## src/rtl/fifo_pkg.sv

```systemverilog
// Shared async FIFO helpers: gray encode/decode functions.
// Functions work on a 32-bit container; callers size the result with a cast.
package fifo_pkg;

  localparam int GRAY_W = 32;

  function automatic logic [GRAY_W-1:0] gray_encode(
    input logic [GRAY_W-1:0] bin
  );
    logic [GRAY_W-1:0] g;
    g[GRAY_W-1] = bin[GRAY_W-1];
    for (int i = 0; i < GRAY_W-1; i++) begin
      g[i] = bin[i] ^ bin[i+1];
    end
    return g;
  endfunction

  // Zero upper bits decode to zero, so any narrower width
  // zero-extended into the container decodes correctly.
  function automatic logic [GRAY_W-1:0] gray_decode(
    input logic [GRAY_W-1:0] gray
  );
    logic [GRAY_W-1:0] b;
    b[GRAY_W-1] = gray[GRAY_W-1];
    for (int i = GRAY_W-2; i >= 0; i--) begin
      b[i] = b[i+1] ^ gray[i];
    end
    return b;
  endfunction

endpackage

```

## src/rtl/graycode_decoder.sv

```systemverilog
// Gray to binary converter, combinational.
// Ports: i_gray (width) in, o_bin (width) out.
module graycode_decoder
  import fifo_pkg::*;
#(
  parameter int width = 4
) (
  input  logic [width-1:0] i_gray,
  output logic [width-1:0] o_bin
);

  logic [GRAY_W-1:0] w_bin_full;

  assign w_bin_full = gray_decode(GRAY_W'(i_gray));
  assign o_bin      = w_bin_full[width-1:0];

endmodule

```

## src/rtl/read_pointer_handler.sv

```systemverilog
// Async FIFO read-side pointer logic in the clk_rx domain.
// Ports: clk_rx/rst_rx, pop in, synced gray write ptr in;
// empty, almost_empty, read_level, read_pointer,
// registered gray read ptr and sticky underflow_err out.
module read_pointer_handler
  import fifo_pkg::*;
#(
  parameter int pointer_width      = 3,
  parameter int almost_empty_level = 1
) (
  input  logic                   clk_rx,
  input  logic                   rst_rx,
  input  logic                   pop,
  input  logic [pointer_width:0] synced_graycoded_write_pointer,
  output logic                   empty,
  output logic                   almost_empty,
  output logic [pointer_width:0] read_level,
  output logic [pointer_width-1:0] read_pointer,
  output logic [pointer_width:0] graycoded_read_pointer,
  output logic                   underflow_err
);

  localparam int CW = pointer_width + 1;
  localparam logic [CW-1:0] AE_LVL = CW'(almost_empty_level);

  logic [CW-1:0]     r_read_counter;
  logic [CW-1:0]     r_gray_rd;
  logic              r_underflow;
  logic [CW-1:0]     w_gray_rd;
  logic [CW-1:0]     w_wr_bin;
  logic [GRAY_W-1:0] w_gray_full;

  assign w_gray_full = gray_encode(GRAY_W'(r_read_counter));
  assign w_gray_rd   = w_gray_full[CW-1:0];

  graycode_decoder #(
    .width (CW)
  ) u_wr_dec (
    .i_gray (synced_graycoded_write_pointer),
    .o_bin  (w_wr_bin)
  );

  // Full-width compare: MSB distinguishes empty from a full lap.
  assign empty        = (w_gray_rd == synced_graycoded_write_pointer);
  assign read_level   = w_wr_bin - r_read_counter;
  assign almost_empty = (read_level <= AE_LVL);
  assign read_pointer = r_read_counter[pointer_width-1:0];

  assign graycoded_read_pointer = r_gray_rd;
  assign underflow_err          = r_underflow;

  always_ff @(posedge clk_rx) begin
    if (rst_rx) begin
      r_read_counter <= '0;
      r_gray_rd      <= '0;
      r_underflow    <= 1'b0;
    end else begin
      if (pop && !empty) begin
        r_read_counter <= r_read_counter + CW'(1);
      end
      r_gray_rd <= w_gray_rd;
      if (pop && empty) begin
        r_underflow <= 1'b1;
      end
    end
  end

endmodule

```

## config.mk

```make
export PLATFORM = ihp-sg13g2
export DESIGN_NAME = read_pointer_handler
export DESIGN_NICKNAME = d
export VERILOG_FILES = /design/src/rtl/fifo_pkg.sv /design/src/rtl/graycode_decoder.sv /design/src/rtl/read_pointer_handler.sv
export SDC_FILE = /design/constraint.sdc
export NUM_CORES = 1
export LEC_CHECK = 0
export BUFFER_PORTS_ARGS = -buffer_cell sg13g2_buf_2
export CAP_MARGIN = 5
export CORE_AREA = 18 18 81 84
export DETAILED_ROUTE_END_ITERATION = 10
export DIE_AREA = 0 0 99 102
export GPL_TIMING_DRIVEN = 1
export MAX_ROUTING_LAYER = Metal4
export PLACE_DENSITY = 0.6
export SLEW_MARGIN = 20
export SYNTH_ARGS = -nofsm -noshare
export SYNTH_HDL_FRONTEND = slang
export SYNTH_SLANG_ARGS = --single-unit
```

## constraint.sdc

```tcl
create_clock -name clk_rx -period 3.1 [get_ports clk_rx]
set_clock_uncertainty 0.05 [all_clocks]
set_input_delay 0.31 -clock clk_rx [delete_from_list [all_inputs] [get_ports clk_rx]]
set_output_delay 0.31 -clock clk_rx [all_outputs]
set_load 0.005 [all_outputs]
```

==> key figures, run 1 <==
Outcome
  • Status: complete, no violations

Synth
  • Sequential-to-total area share from yosys stat: 37.2%
  • Primary FF master, synth: dfrbpq_1
  • #FFs+latches synth: 9
  • Syn Area/Cell: 14.4 um2
  • Syn. warnings: 1
  • Post-synth top area share: 37.2%
  • Yosys cell types: 24
  • Synth area leader: dfrbpq_1
  • Cell Area, Synth: 0.00118 mm2
  • Area contributors post-synth: dfrbpq_1, xnor2_1, o21ai_1
  • Mapped Cells: 82

Floorplan
  • Die height: 102 um
  • Cell row count: 17
  • Total die area: 0.0101 mm2
  • Num ports: 21
  • Well tap count: 0
  • Die X: 99 um
  • Starting Density: between 20% and 30%
  • Placeable Area: ~0.0040 mm2

Clocking
  • CTS sink count: 9
  • CTS resizes: 0
  • Clk slew on worst S/H paths: roughly 50 ps
  • Postcts setup bufs: 0
  • TritonCTS clock tree: done
  • Clock buffer depth: 2
  • Root Driver: buf_2
  • Worst skew pair latency: 160 ps
  • Hold buffers post-CTS: 0
  • H-Tree Depth: 1
  • CTS Buf Count: 3

GRT
  • Antenna violations before repair: 0
  • First-pass GRT wire length: 3.32 mm
  • Grt total ovfl: 0
  • Vias in the first global route: 543
  • Largest net degree at the start of global routing: 9
  • Global-route usage over all layers: roughly 4.2%

Hold path
  • Worst hold path endpoint: graycoded_read_pointer[3]
  • HP Class: primary input to register
  • Hold depth: 2
  • Min-Delay Startpoint: rst_rx

Detailed routing
  • 1st-pass router iterations: 4
  • Post-DR vias/cell: ~5.0
  • DR WL Metal3: 931 um
  • Routed length on Metal4: 8 um
  • Detailed Route WL: 2.03 mm
  • Drt drc: 0
  • Vias: 552
  • Avg WL per Cell: 18.4 um
  • Post-route antenna net violation count: 0
  • Iter 0 DRT Violations: 33
  • Metal2 Wirelength: 1.09 mm

STA
  • FMAX: ~560 MHz
  • RSZ-0062 raised after global routing: no
  • Final hold vios: 0
  • Final worst slack: 1320 ps
  • Final Critical Period: between 1500 and 2000 ps
  • Max-fanout violation count: 0
  • Slew margin rel.: 92.9%
  • Slew Viols, Final: 0
  • Setup_tns: 0 ps
  • Setup-violating endpoint count in the final report: 0
  • Tightest Pin Transition: 178 ps
  • Tcrit/Tclk final: 57.5%

Pwr
  • Power per cell area: about 200 mW/mm2
  • Worst VDD drop: roughly 0.53 mV
  • Total Power: 0.000278 W
  • Static Leak: 166 nW

Placement
  • GP Congestion: around 0.66
  • I/O Buffers: 20
  • HPWL Detailed: 1.68 mm
  • Dpl ws: 1310 ps

Worst setup path
  • Worst Reg-to-Reg Cells: 6
  • Crit Path Class: primary input to output port
  • Reg2reg start: r_read_counter[1]
  • CP max FO: 7
  • R2R setup slack: 1940 ps
  • Critical path launch point type: primary input
  • Data required, critical path: 2740 ps
  • CP Capture Type: output port
  • Critical Path Source: synced_graycoded_write_pointer[2]
  • RR Endpoint: r_read_counter[1]
  • Arr. time, crit path: 1420 ps

Layout
  • Nets: 118
  • Register area: ~440 um2
  • # diodes: 0
  • Fill count: roughly 270
  • Multi-input logic area: 660 um2
  • Most frequent cells in the layout: buf_2, xnor2_1, nor2_1, dfrbpq_1, tiehi
  • Proportion of layout cells with a drive suffix above 1: 24.5%
  • Commonest non-fill, non-tap cell in the layout: buf_2
  • Area Overhead vs Synth: 20.4%
  • Final core utilization: 35.6%

Flow run
  • Maxcap violations: 0
where the power goes:
group	total [W]	internal, W	switching (W)
combinational	0.0000664	0.0000335	0.0000330
sequential	0.000167	0.000164	0.00000321
clock	0.0000444	0.0000201	0.0000241
total	0.000278	0.000217	0.0000602
Yosys cell counts (all sizes together), types with 2 or more instances:
| library cell | instances |
|---|---|
| or3 | 2 |
| buf | 8 |
| a21oi | 5 |
| nand2b | 4 |
| and2 | 3 |
| and3 | 2 |
| nor2 | 9 |
| xor2 | 3 |
| inv | 3 |
| nand2 | 3 |
| a22oi | 2 |
| xnor2 | 11 |
| dfrbpq | 9 |
| or2 | 3 |
| o21ai | 8 |
worst max-delay path by stage:
stage	end	cells after the start
3_5_place_dp	almost_empty	8
4_1_cts	almost_empty	8
5_1_grt	almost_empty	8
3_3_place_gp	almost_empty	8
6_report	almost_empty	8
2_1_floorplan	almost_empty	6
routing by layer:
metal | part of all wire [%] | track usage [%]
Metal5 | 0 | -
Metal4 | 0.39 | 0
Metal3 | 46 | 4.68
Metal2 | 54 | 7.71
through the flow:
stage,instances,instance area [um2],hold slack (ps)
2_1_floorplan,90,1240,219
3_3_place_gp,106,1390,225
3_5_place_dp,106,1390,229
4_1_cts,110,1430,238
5_1_grt,110,1430,240
6_report,110,1430,241
layout make-up:
class,instances,area share (%)
tie cells,9,4.58
flip-flops and latches,9,30.9
clock buffers,3,1.91
inverters,3,1.15
clock inverters,1,0.382
repair buffers,24,14.8
multi-input cells,61,46.3
state kept, by name, summed over array words and instances, names as in the netlist:
| signal | count |
|---|---|
| r_read_counter | 4 |
| graycoded_read_pointer | 4 |
| underflow_err | 1 |
worst max-delay path: stages:
cell and delay [ps]:
buf_2 90, xnor2_1 180, xor2_1 200, a22oi_1 160, a21o_1 150, and3_1 100, nor4_2 130, buf_2 110
logic make-up (layout without fill, tap and decap cells):
family / Yosys count / in the layout / synth area share [%]
XOR/XNOR: 14 / 14 / 17.2
flip-flops: 9 / 9 / 37.2
AND/OR/NAND/NOR: 30 / 30 / 24.0
buffers and inverters: 11 / 31 / 6.43
multiplexers: 1 / 1 / 1.68
AO/OA/AOI/OAI: 16 / 16 / 12.9
other: 1 / 9 / 0.613
(Power assumes the default switching activity.)
==> run 2: changes to the inputs <==
- PLACE_DENSITY: 0.6 -> 0.61
- clock period: 3.1 -> 1.57 ns (I/O delays scaled with it)
==> run 2 against run 1 <==
Final area rose by 1.4%. Via count is 2.4% lower. Critical path depth unchanged. Clock power increased by 100%. Sequential power grew 97%. Count of clock-buffer cells in the layout did not move. Wire length grew 4.3%. Register-to-register slack got worse by 1500 ps. First-iteration DRC count fell by 21%. Critical endpoint unchanged. Largest power group unchanged.
==> key figures, run 2 (synthesis gave the netlist of run 1 again) <==
GRT
  • First-pass GRT wire length: 3.33 mm (+0.42%)
  • Vias in the first global route: 526 (-3.1%)
  • Global-route usage over all layers: 4.31% (+0.13 points)
  • Largest net degree at the start of global routing: 9 (unchanged)
  • Grt total ovfl: 0 (unchanged)
  • Antenna violations before repair: 0 (unchanged)

Placement
  • GP Congestion: 0.558 (-15%)
  • I/O Buffers: 20 (unchanged)
  • DP Cell Count: 107 (+0.94%)
  • HPWL Detailed: 1.70 mm (+1.5%)
  • Post-place instance area: 0.00140 mm2 (+0.52%)

Detailed routing
  • Iter 0 DRT Violations: 26 (-21%)
  • Avg WL per Cell: 18.9 um (+2.4%)
  • 1st-pass router iterations: 4 (unchanged)
  • Detailed Route WL: 2.12 mm (+4.3%)
  • Post-route antenna net violation count: 0 (unchanged)
  • Vias: 539 (-2.4%)
  • Drt drc: 0 (unchanged)
  • DR WL Metal3: 773 um (-17%)
  • Metal2 Wirelength: 1.30 mm (+20%)
  • Post-DR vias/cell: 4.81 (-4.1%)
  • Routed length on Metal4: 40 um (+400%)

STA
  • FMAX: approximately 690 MHz
  • Tcrit/Tclk final: 92.4%
  • Final Critical Period: 1450 ps
  • Final hold vios: 0 (unchanged)
  • RSZ-0062 raised after global routing: no
  • Max-fanout violation count: 0 (unchanged)
  • Slew Viols, Final: 0 (unchanged)
  • Slew margin rel.: 92.9% (about the same)
  • Setup_tns: 0 ps (unchanged)
  • Setup-violating endpoint count in the final report: 0 (unchanged)
  • Final hold slack: 57.6 ps (-184 ps)
  • Tightest Pin Transition: 179 ps (+1.08 ps)

Worst setup path
  • CP Capture Type: output port
  • Arr. time, crit path: 1240 ps (-180 ps)
  • CP max FO: 7 (unchanged)
  • Data required, critical path: 1360 ps (-1380 ps)
  • Critical path launch point type: primary input
  • Crit Path Class: primary input to output port

Floorplan
  • Starting Density: 29.5% (unchanged)
  • Total die area: 0.0101 mm2 (unchanged)
  • Die height: 102 um (unchanged)
  • Num ports: 21 (unchanged)
  • Cell row count: 17 (unchanged)
  • Placeable Area: 0.00401 mm2 (unchanged)
  • Well tap count: 0 (unchanged)
  • Die X: 99 um (unchanged)

Clocking
  • H-Tree Depth: 1 (unchanged)
  • CTS sink count: 9 (unchanged)
  • Hold buffers post-CTS: 0 (unchanged)
  • Root Driver: buf_2
  • Clk slew on worst S/H paths: 50 ps (about the same)
  • CTS Buf Count: 3 (unchanged)
  • TritonCTS clock tree: done
  • Clock buffer depth: 2 (unchanged)
  • Worst skew pair latency: 160 ps (about the same)

Layout
  • Nets: 120 (+1.7%)
  • # diodes: 0 (unchanged)
  • Area Overhead vs Synth: 22.1%
  • Post-Layout Cell Count: 112 (+1.8%)
  • Proportion of layout cells with a drive suffix above 1: 25.9% (+1.3 points)
  • Fill count: 274 (+1.9%)
  • Commonest non-fill, non-tap cell in the layout: buf_2
  • Cell area after layout: 0.00145 mm2 (+1.4%)
  • Most frequent cells in the layout: buf_2, xnor2_1, dfrbpq_1, tiehi

Outcome
  • Status: complete, no violations

Pwr
  • Worst VDD drop: 2.62 mV (+390%)
  • Power per cell area: 384 mW/mm2 (+97%)
  • Static Leak: 164 nW (-1.2%)

Flow run
  • Maxcap violations: 0 (unchanged)

Hold path
  • HP Class: primary input to register
run 2: final timing paths:
path / startpoint / slack, ps / depth (start not counted) / end
max: synced_graycoded_write_pointer[3] / 120 / 8 / almost_empty
min: rst_rx / 60 / 2 / graycoded_read_pointer[1]
max reg2reg: r_read_counter[1] / 420 / 6 / r_read_counter[3]
min reg2reg: underflow_err / 240 / 2 / underflow_err
run 2: through the flow:
stage               power (W)  utilization [%]  worst slack, ps
finish               0.000555             36.1              119
global route         0.000589             36.1             17.5
CTS                  0.000560             35.7             66.5
detailed placement   0.000469             34.9              104
global placement     0.000466             34.9              159
floorplan            0.000416                -              377
run 2: timing repair:
item / CTS / global route
gates resized for setup: 0 / 2
setup buffers: 0 / 1
setup endpoints to repair: 0 / 1
run 2: area by class of cell:
class	instances	area, um2	area share (%)
flip-flops and latches	9	441	30.5
clock inverters	1	5.44	0.376
inverters	3	16.3	1.13
multi-input cells	61	664	45.9
clock buffers	3	27.2	1.88
repair buffers	26	227	15.7
tie cells	9	65.3	4.52
run 2: where the power goes:
part,switching [W],internal [W]
Sequential,0.00000626,0.000323
Clock,0.0000505,0.0000399
Combinational,0.0000671,0.0000686
Total,0.000124,0.000431
run 2: critical path: stages:
cell and delay [ps]:
buf_2 90, xnor2_1 160, mux2_2 220, a22oi_1 150, o21ai_1 100, and3_1 120, nor4_2 140, buf_2 110
run 2: per-layer routing:
layer	global-route usage (%)	share of wire, %	vias to the layer above
Metal5	-	0	-
Metal3	4.09	37	10
Metal1	-	-	321
Metal2	8.89	62	208
Metal4	0	1.9	0
